**config.mk**
```make
export PLATFORM = ihp-sg13g2
export DESIGN_NAME = pulse_freq_meter
export DESIGN_NICKNAME = d
export VERILOG_FILES = /design/src/rtl/pulse_freq_meter.sv
export SDC_FILE = /design/constraint.sdc
export NUM_CORES = 1
export LEC_CHECK = 0
export ABC_AREA = 1
export BUFFER_PORTS_ARGS = -buffer_cell sg13g2_buf_2
export CORE_MARGIN = 25
export CORE_UTILIZATION = 35
export CTS_BUF_LIST = sg13g2_buf_4
export DETAILED_ROUTE_END_ITERATION = 8
export MAX_ROUTING_LAYER = Metal4
export SYNTH_ARGS = -nofsm -noshare
export SYNTH_HDL_FRONTEND = slang
export SYNTH_SLANG_ARGS = --single-unit
export TNS_END_PERCENT = 1
```
**constraint.sdc**
```tcl
create_clock -name clk -period 1.35 [get_ports clk]
set_input_delay 0.135 -clock clk [delete_from_list [all_inputs] [get_ports clk]]
set_output_delay 0.135 -clock clk [all_outputs]
set_load 0.005 [all_outputs]
```
**src/rtl/pulse_freq_meter.sv**
```systemverilog
// Purpose  : counts rising edges of an asynchronous divider output over a fixed clk window.
// Latency  : div_in is seen SYNC_STAGES+1 clk later; the result is valid 1 clk after the window ends.
// Backpress: a result is held in HOLD until cnt_ready; edges during HOLD are not counted.
//
// Ports:
//   clk, rst          system clock (rising edge), asynchronous active-high reset
//   en                measurement enable (level, synchronous to clk)
//   div_in            divider output under test (asynchronous)
//   cnt, overflow     edge count and saturation flag of the last completed window
//   cnt_valid/ready   result handshake
//   busy              high while a window is being measured
module pulse_freq_meter #(
   parameter int GATE_CYCLES = 1000,
   parameter int CNT_W       = 16,
   parameter int SYNC_STAGES = 2
) (
   input  logic             clk,
   input  logic             rst,
   input  logic             en,
   input  logic             div_in,
   output logic [CNT_W-1:0] cnt,
   output logic             cnt_valid,
   input  logic             cnt_ready,
   output logic             overflow,
   output logic             busy
);

   localparam int               GW        = (GATE_CYCLES > 1) ? $clog2(GATE_CYCLES) : 1;
   localparam logic [GW-1:0]    GATE_LAST = GW'(GATE_CYCLES - 1);
   localparam logic [CNT_W-1:0] CNT_MAX   = '1;

   typedef enum logic [1:0] {IDLE, MEASURE, HOLD} state_t;

   state_t                 state, state_nxt;
   logic [SYNC_STAGES-1:0] sync_q;
   logic                   sync_out;
   logic                   sync_prev;
   logic                   edge_det;
   logic [GW-1:0]          gate_q;
   logic [CNT_W-1:0]       edge_cnt;
   logic                   ovf_q;
   logic [CNT_W-1:0]       cnt_inc;
   logic                   ovf_inc;
   logic                   accept;

   // Synchronizer chain for the asynchronous divider output, then a 1-clk edge pulse.
   always_ff @(posedge clk or posedge rst) begin
      if (rst) begin
         sync_q    <= '0;
         sync_prev <= 1'b0;
      end else begin
         sync_q    <= {sync_q[SYNC_STAGES-2:0], div_in};
         sync_prev <= sync_out;
      end
   end

   assign sync_out = sync_q[SYNC_STAGES-1];
   assign edge_det = sync_out & ~sync_prev;
   assign accept   = cnt_valid & cnt_ready;

   // Saturating increment; an edge that cannot be counted marks the window as overflowed.
   always_comb begin
      cnt_inc = edge_cnt;
      ovf_inc = ovf_q;
      if (edge_det) begin
         if (edge_cnt == CNT_MAX) ovf_inc = 1'b1;
         else                     cnt_inc = edge_cnt + 1'b1;
      end
   end

   always_ff @(posedge clk or posedge rst) begin
      if (rst) state <= IDLE;
      else     state <= state_nxt;
   end

   always_comb begin
      state_nxt = state;
      busy      = 1'b0;
      case (state)
         IDLE: begin
            if (en) state_nxt = MEASURE;
         end
         MEASURE: begin
            busy = 1'b1;
            if (!en)                    state_nxt = IDLE;
            else if (gate_q == GATE_LAST) state_nxt = HOLD;
         end
         HOLD: begin
            if (accept) state_nxt = en ? MEASURE : IDLE;
         end
         default: state_nxt = IDLE;
      endcase
   end

   // Counters only run in an enabled MEASURE cycle; every other cycle clears them, so an
   // abort discards the partial count and each new window starts from zero.
   always_ff @(posedge clk or posedge rst) begin
      if (rst) begin
         gate_q    <= '0;
         edge_cnt  <= '0;
         ovf_q     <= 1'b0;
         cnt       <= '0;
         overflow  <= 1'b0;
         cnt_valid <= 1'b0;
      end else if (state == MEASURE && en) begin
         if (gate_q == GATE_LAST) begin
            // The edge seen in the final gate cycle is included in the result.
            cnt       <= cnt_inc;
            overflow  <= ovf_inc;
            cnt_valid <= 1'b1;
            gate_q    <= '0;
            edge_cnt  <= '0;
            ovf_q     <= 1'b0;
         end else begin
            gate_q    <= gate_q + 1'b1;
            edge_cnt  <= cnt_inc;
            ovf_q     <= ovf_inc;
         end
      end else begin
         gate_q   <= '0;
         edge_cnt <= '0;
         ovf_q    <= 1'b0;
         if (state == HOLD && accept) cnt_valid <= 1'b0;
      end
   end

endmodule

```
==> flow_summary.yaml, run 1 <==
synthesis:
  yosysMostFrequentCell: "dfrbpq_1"
  syn_area_per_cell_um2: 17.5
  yosysWarnings: 1
  ys_ff_latch: 50
  synth.largest_area_cell: "dfrbpq_1"
  yosys-top-cells-area: "dfrbpq_1, nand2_1, a21oi_1, nor2_1, inv_1"
  syn_area_um2: 4140
  synth-seq-area-share: 0.592
  synth_nets: 242
  synth_ff_type: "dfrbpq_1"
  synth_cell_types: 29
  synth_common_cells: "dfrbpq_1, nand2_1, nor2_1"
  yosys.area.top_type_share: 0.592
  synth_cells: 237
cells_and_area:
  diodes: 0
  nFillCells: 719
  synthToLayoutAreaGrowth_pct: 12.1
  fin_util: 0.406
  drive_gt1_frac: 0.183
  fin_nets: 296
clock_network:
  cts.sinks: 50
  clk_path_buf_depth: 2
  clk_latency_ps: 230
  cts_made_buffers: 9
  cts_tree: "done"
  htree_levels: 3
  clk_pin_slew_ps: 50
  cts_root_buf: "buf_4"
detailed_routing:
  vias: 1653
  drc: 0
  ant_nets: 0
  drt-total-wl_mm: 6.63
  routedWlPerCell_um: 22.5
  drt_iter0_drc: 55
  first_pass_iters: 4
  viasPerCell: 5.60
global_route:
  grt_pass1_wl_mm: 10.7
  grt_pass1_vias: 1793
  antenna_found_initial: 0
  grt_overflow: 0
  grt_start_max_net_pins: 9
  grt_use_total: 0.0514
timing:
  fin_crit_ps: 1280
  hold_violations: 0
  slew_headroom: 0.913
  final_max_slew_viol_count: 0
  drv_fanout: 0
  fin_skew_ps: 5.20
  worst_slew_pin_slew_ps: 218
  rsz0062_at_grt: "true"
  min_period_over_period: 0.948
  fin_hold_ws_ps: 93.3
  fmax_mhz: 781
  setup_violations: 0
  fin_ws_ps: 69.8
placed_design:
  hpwl_mm: 5.05
  place_congestion: 0.558
  io_buffers: 23
  place_ws_ps: 94.2
run:
  max-cap-violations: 0
floorplanning:
  die_w_um: 159
  fp-row-count: 28
  die_area_um2: 25200
  io_pins: 24
  core-area_um2: 11400
  dieHeight_um: 159
  initial_core_util: 0.362
  n_tap_cell: 0
run_status:
  status: "complete, no violations"
worst_setup_path:
  crit_fanout: 5
  crit_arrival_ps: 1400
  required_ps: 1470
  critPathCaptureType: "register"
  critical_path_class: "register to register"
  cp-start-kind: "register"
power:
  power_density_nw_per_um2: 575
  p_leak_nw: 441
  ir_drop_mv: 3.13
  power_mw: 2.67
worst_hold_path:
  hp-class: "input port to register"
## registers in the layout, summed over array words and instances, names as in the netlist
| signal | flops |
|---|---|
| sync_q | 2 |
| ovf_q | 1 |
| gate_q | 10 |
| cnt | 16 |
| sync_prev | 1 |
| state | 2 |
| edge_cnt | 16 |
| cnt_valid | 1 |
| overflow | 1 |
## what timing repair did
action                                  4_1_cts  5_1_grt
resized for setup                             0        2
hold buffers                                  1        0
endpoints found under the setup margin        0       13
hold endpoints to repair                      1        0
setup buffers                                 0        1
## layer usage
metal   track usage  wire length [um]
Metal3       0.0597              2870
Metal2       0.0922              3710
Metal4            0                49
Metal5            -                 0
## cells by family (layout without fill, tap and decap cells)
family,count (synthesis),after routing,synth area share
AOI/OAI and AO/OA,35,35,0.0802
buffers and inverters,30,88,0.0557
DFF,50,50,0.592
and+or+nand+nor,112,112,0.235
muxes,3,3,0.0131
xor gates and xnor gates,7,7,0.0245
## power by group
| part | switching (mW) | internal, mW |
|---|---|---|
| Sequential | 0.00454 | 2.01 |
| Clock | 0.326 | 0.259 |
| Combinational | 0.0485 | 0.0240 |
| Total | 0.379 | 2.29 |
## path summary, 6_finish.rpt
path	start	end	slack [ps]	depth (start not counted)
setup / recovery	edge_cnt[3]	cnt[14]	70	9
hold / removal	en	state[0]	90	3
setup reg to reg	edge_cnt[3]	cnt[14]	70	9
hold reg to reg	sync_q[0]	sync_q[1]	200	0
max in group asynchronous	rst	cnt[10]	740	4
min in group asynchronous	rst	gate_q[2]	260	2
## cell type report
class / instances / area (um2) / share of cell area
sequential: 50 / 2450 / 0.528
timing repair buffer: 49 / 425 / 0.0915
clock inverter: 6 / 32.7 / 0.00704
inverter: 24 / 138 / 0.0297
clock buffer: 9 / 131 / 0.0281
multi-input combinational: 157 / 1460 / 0.315
## placed cells by master (no fill, tap or decap)
| cell type | netlist | routed |
|---|---|---|
| xnor2_1 | 5 | 5 |
| nand3_1 | 9 | 9 |
| nor4_2 | 1 | 1 |
| nor2b_1 | 9 | 9 |
| a21o_1 | 4 | 4 |
| o21ai_1 | 8 | 8 |
| nand2_1 | 32 | 32 |
| xor2_1 | 2 | 2 |
| nand2b_1 | 3 | 3 |
| buf_4 | 2 | 9 |
| nand2_2 | 7 | 7 |
| buf_2 | 1 | 24 |
| or2_1 | 1 | 1 |
| buf_8 | 2 | 1 |
| a21oi_1 | 23 | 23 |
| nor2_2 | 3 | 4 |
| buf_1 | 1 | 23 |
| dfrbpq_1 | 50 | 49 |
| mux2_1 | 3 | 3 |
| dfrbpq_2 | 0 | 1 |
| nor2_1 | 28 | 27 |
| nor3_2 | 2 | 2 |
| inv_1 | 22 | 28 |
| inv_2 | 1 | 1 |
| nand2b_2 | 1 | 1 |
| inv_4 | 1 | 1 |
| nor3_1 | 9 | 9 |
| nand4_1 | 4 | 4 |
| nor2b_2 | 2 | 2 |
| and2_1 | 1 | 1 |
| dlygate4sd3_1 | 0 | 1 |
## worst max-delay path, cell delays in order, from the launching register on
cell,delay (ps)
dfrbpq_1,220
nand2_2,60
nor2_2,100
nand3_1,180
nor3_2,230
nand4_1,160
nand2_1,100
nand2_2,60
nand2_2,40
nand2_2,30
## per-stage QoR
stage / cell area (um2) / std cells / setup TNS (ps)
2_1_floorplan: 4140 / 237 / 0
3_3_place_gp: 4450 / 278 / 0
3_5_place_dp: 4450 / 278 / 0
4_1_cts: 4630 / 294 / 0
5_1_grt: 4640 / 295 / -70.1
6_report: 4640 / 295 / 0
Power figures use the tool's default switching activity.
==> run 2: changes to the inputs <==
BUFFER_PORTS_ARGS = unset   (was -buffer_cell sg13g2_buf_2)
CORE_UTILIZATION = 52   (was 35)
DONT_BUFFER_PORTS = 1   (was unset)
PLACE_DENSITY = 0.71   (was unset)
==> run 2 against run 1 <==
Against the previous run:
- combinational power fell by 10%
- largest power group unchanged
- worst setup slack improved by 63 ps
- hold slack got worse by 71 ps
- die area fell by 23%
- critical path type unchanged
- non-clock buffer count fell by 25
- largest cell class unchanged
- register-to-register slack improved by 60 ps
- highest routed layer unchanged
==> flow_summary.yaml, run 2 (same netlist as run 1, synthesis figures left out) <==
power:
  p_leak_nw: 217
  power_mw: 2.66
  p_clk_frac: 0.219
  switching_share: 0.141
  p_sw_mw: 0.375
  p_int_mw: 2.28
  p_comb_frac: 0.024
  sequentialPowerShare: 0.757
  power_density_nw_per_um2: 603
  ir_drop_mv: 12.1
detailed_routing:
  viasPerCell: 5.83
  vias: 1575
  drc: 0
  drt-total-wl_mm: 6.14
  metal4WireLength_um: 98
  drt_iter0_drc: 82
  first_pass_iters: 4
  top_layer_used: "Metal4"
  dr_wl_metal3_mm: 2.49
  ant_nets: 0
  metal2_length_mm: 3.56
  routedWlPerCell_um: 22.7
run_status:
  status: "complete, no violations"
cells_and_area:
  final_common_cell: "dfrbpq_1"
  fin_nets: 271
  top_regs: "cnt x16, edge_cnt x16, gate_q x10"
  layout_common_cells: "dfrbpq_1, nand2_1, inv_1, nor2_1, a21oi_1"
  fin_cells: 270
  fin_util: 0.574
  drive_gt1_frac: 0.122
  synthToLayoutAreaGrowth_pct: 6.53
  diodes: 0
  design_area_um2: 4410
global_route:
  grt_overflow: 0
  grt_pass1_vias: 1650
  antenna_found_initial: 0
  grt_pass1_wl_mm: 10.0
  grt_use_total: 0.0641
  grt_start_max_net_pins: 9
timing:
  rsz0062_at_grt: "true"
  fin_skew_ps: 6.00
  hold_violations: 0
  fin_crit_ps: 1220
  worst_slew_pin_slew_ps: 237
  setup_violations: 0
  slew_headroom: 0.906
  fin_hold_ws_ps: 21.9
  drv_fanout: 0
  fin_setup_tns_ps: 0
  fin_ws_ps: 133
  fmax_mhz: 822
  min_period_over_period: 0.902
  final_max_slew_viol_count: 0
clock_network:
  cts.sinks: 50
  clk_path_buf_depth: 2
  cts_tree: "done"
  cts_root_buf: "buf_4"
  clk_latency_ps: 230
  clk_pin_slew_ps: 50
  htree_levels: 3
  cts_made_buffers: 9
run:
  max-cap-violations: 0
floorplanning:
  core-area_um2: 7680
  die_area_um2: 19400
  dieHeight_um: 139
  fp-row-count: 23
  initial_core_util: 0.539
  io_pins: 24
  die_w_um: 139
  n_tap_cell: 0
placed_design:
  hpwl_mm: 4.73
  place_congestion: 0.576
  place_area_um2: 4230
  place_ws_ps: 137
  io_buffers: 0
  dp_cells: 254
worst_hold_path:
  hp-class: "input port to register"
worst_setup_path:
  required_ps: 1470
  cp_cell_sequence: "nand2b_2 -> nor2b_2 -> nand4_1 -> nor2_1 -> inv_1 -> nand2_1 -> nand2_1 -> nand2_1"
  cpPeakStageDelay_ps: 220
  crit_fanout: 7
  crit_arrival_ps: 1330
  critPathCaptureType: "register"
  crit_top_cell: "nand2_1"
  slowest_stage: "nor2_1"
  rrSetupSlack_ps: 130
  cp-start-kind: "register"
  critical_path_class: "register to register"
## run 2: changes by cell type in the layout (fill, tap and decap cells not counted), sizes merged
cell,change
buf,-25
## run 2: worst max-delay path, delay by kind of cell (launching register included)
family | cells | cell delay, ps
buf+inv | 1 | 100
flops | 1 | 180
simple gates | 7 | 820
## run 2: path summary, 6_finish.rpt
kind,startpoint,end,cells after the start
worst max-delay path,sync_prev,cnt[11],8
worst min-delay path,en,state[0],2
worst max register to register,sync_prev,cnt[11],8
worst min register to register,sync_q[0],sync_q[1],0
max in group asynchronous,rst,cnt[5],3
min in group asynchronous,rst,gate_q[9],1
## run 2: repair_timing
| item | CTS | global route |
|---|---|---|
| hold buffers | 1 | 0 |
| hold endpoints to repair | 1 | 0 |
| gates resized for setup | 0 | 1 |
| setup buffers | 0 | 0 |
| endpoints found under the setup margin | 0 | 4 |
## run 2: area by class of cell
cell class,count,area (um2)
clock buffers,9,131
fillers,428,3270
inverters,24,138
flip-flops and latches,50,2450
repair buffers,24,200
multi-input cells,157,1460
clock inverters,6,32.7
## run 2: per-layer routing
layer,up-vias,track usage
Metal2,686,0.126
Metal3,17,0.0662
Metal1,872,-
Metal4,0,0
Metal5,-,-
## run 2: power groups by stage
| stage | combinational, mW | sequential (mW) | clock, mW |
|---|---|---|---|
| floorplan | 0.0406 | 2.04 | 0 |
| global placement | 0.0630 | 2.04 | 0 |
| detailed placement | 0.0637 | 2.04 | 0 |
| CTS | 0.0668 | 2.01 | 0.599 |
| global route | 0.0743 | 2.01 | 0.652 |
| finish | 0.0651 | 2.01 | 0.582 |
==> run 3: changes to the inputs <==
clock period = 1.3 ns   (was 1.35 ns; I/O delays follow)
==> run 3 against run 2 <==
Against the previous run:
- fmax is 1.1% lower
- worst setup slack got worse by 63 ps
- largest cell class unchanged
- final cell count increased by 2.2%
- sequential power grew 4%
- clock power increased by 3%
==> flow_summary.yaml, run 3 (same netlist as run 1, synthesis figures left out) <==
global_route:
  grt_pass1_vias: 1668
  grt_start_max_net_pins: 9
  antenna_found_initial: 0
  grt_pass1_wl_mm: 10.1
  grt_overflow: 0
  grt_use_total: 0.0649
timing:
  hold_violations: 0
  fin_crit_ps: 1230
  final_max_slew_viol_count: 0
  drv_fanout: 0
  fin_ws_ps: 69.6
  min_period_over_period: 0.946
  slew_headroom: 0.911
  fin_skew_ps: 4.16
  fmax_mhz: 813
  worst_slew_pin_slew_ps: 224
  setup_violations: 0
  rsz0062_at_grt: "true"
  fin_hold_ws_ps: 81.9
  fin_setup_tns_ps: 0
placed_design:
  place_congestion: 0.576
  place_ws_ps: 45.3
  io_buffers: 0
  place_area_um2: 4210
  hpwl_mm: 4.69
worst_hold_path:
  min_path_cells: 3
  holdCritStartpoint: "cnt_ready"
  hold_path_end: "state[1]"
  hp-class: "input port to register"
floorplanning:
  dieHeight_um: 139
  core-area_um2: 7680
  die_area_um2: 19400
  die_w_um: 139
  fp-row-count: 23
  initial_core_util: 0.539
  n_tap_cell: 0
  io_pins: 24
cells_and_area:
  final_common_cell: "dfrbpq_1"
  layout_common_cells: "dfrbpq_1, nand2_1, inv_1"
  top_regs: "cnt x16, edge_cnt x16, gate_q x10"
  synthToLayoutAreaGrowth_pct: 8.55
  nFillCells: 405
  design_area_um2: 4490
  diodes: 0
  drive_gt1_frac: 0.149
  fin_nets: 277
run:
  max-cap-violations: 0
power:
  p_leak_nw: 219
  ir_drop_mv: 8.35
  power_mw: 2.76
  power_density_nw_per_um2: 614
clock_network:
  clk_latency_ps: 230
  cts_root_buf: "buf_4"
  clk_path_buf_depth: 2
  clk_pin_slew_ps: 50
  htree_levels: 3
  cts.sinks: 50
  cts_made_buffers: 9
  cts_tree: "done"
worst_setup_path:
  startpoint: "sync_prev"
  reg2reg_depth: 8
  rrSetupSlack_ps: 70
  crit-reg2reg-launch: "sync_prev"
  cp-start-kind: "register"
  critPathCaptureType: "register"
  crit_arrival_ps: 1330
  r2r_end: "edge_cnt[5]"
  crit_fanout: 8
  required_ps: 1400
  critical_path_class: "register to register"
detailed_routing:
  drt-total-wl_mm: 6.32
  drt_iter0_drc: 68
  routedWlPerCell_um: 22.9
  first_pass_iters: 4
  ant_nets: 0
  drc: 0
  viasPerCell: 5.89
  vias: 1627
run_status:
  status: "complete, no violations"
run 3: cell count changes in the layout (fill, tap and decap cells not counted), sizes merged:
cell,delta
dlygate4sd3,+1
buf,+5
run 3: where the power goes:
part	internal, mW	switching, mW	total, mW
combinational	0.0192	0.0490	0.0682
clock	0.269	0.331	0.600
sequential	2.09	0.00502	2.09
run 3: worst max path at each step:
| stage | to | slack [ps] | cells past startpoint |
|---|---|---|---|
| 2_1_floorplan | cnt[0] | 90 | 1 |
| 3_3_place_gp | cnt[5] | 30 | 8 |
| 3_5_place_dp | edge_cnt[5] | 50 | 8 |
| 4_1_cts | edge_cnt[5] | 20 | 8 |
| 5_1_grt | edge_cnt[5] | -60 | 8 |
| 6_report | edge_cnt[5] | 70 | 8 |
run 3: layer usage:
layer	wire, um	up-vias	track usage
Metal2	3600	725	0.125
Metal1	-	880	-
Metal3	2630	22	0.0688
Metal5	0	-	-
Metal4	81	0	0
run 3: timing repair:
item                       in CTS  in global routing
resized for setup               0                  9
setup endpoints to repair       0                 20
hold endpoints to repair        1                  1
setup buffers                   0                  7
hold buffers                    1                  1
run 3: stage by stage:
stage | std cells | utilization
floorplan | 237 | -
global placement | 252 | 0.549
detailed placement | 252 | 0.549
CTS | 268 | 0.572
global route | 276 | 0.585
finish | 276 | 0.585
run 3: cell type report:
class	instances	area, um2	share of cell area
repair buffers	30	261	0.0581
flip-flops and latches	50	2450	0.545
multi-input cells	157	1480	0.329
inverters	24	138	0.0307
clock inverters	6	32.7	0.00727
clock buffers	9	131	0.0291
run 3: critical path, stage by stage (launching register included):
cell and delay (ps):
dfrbpq_1 170, nand2b_2 130, nor2b_2 120, nand2_1 130
nor2_2 100, nand3_1 110, buf_2 140, o21ai_1 80
nor2b_1 130
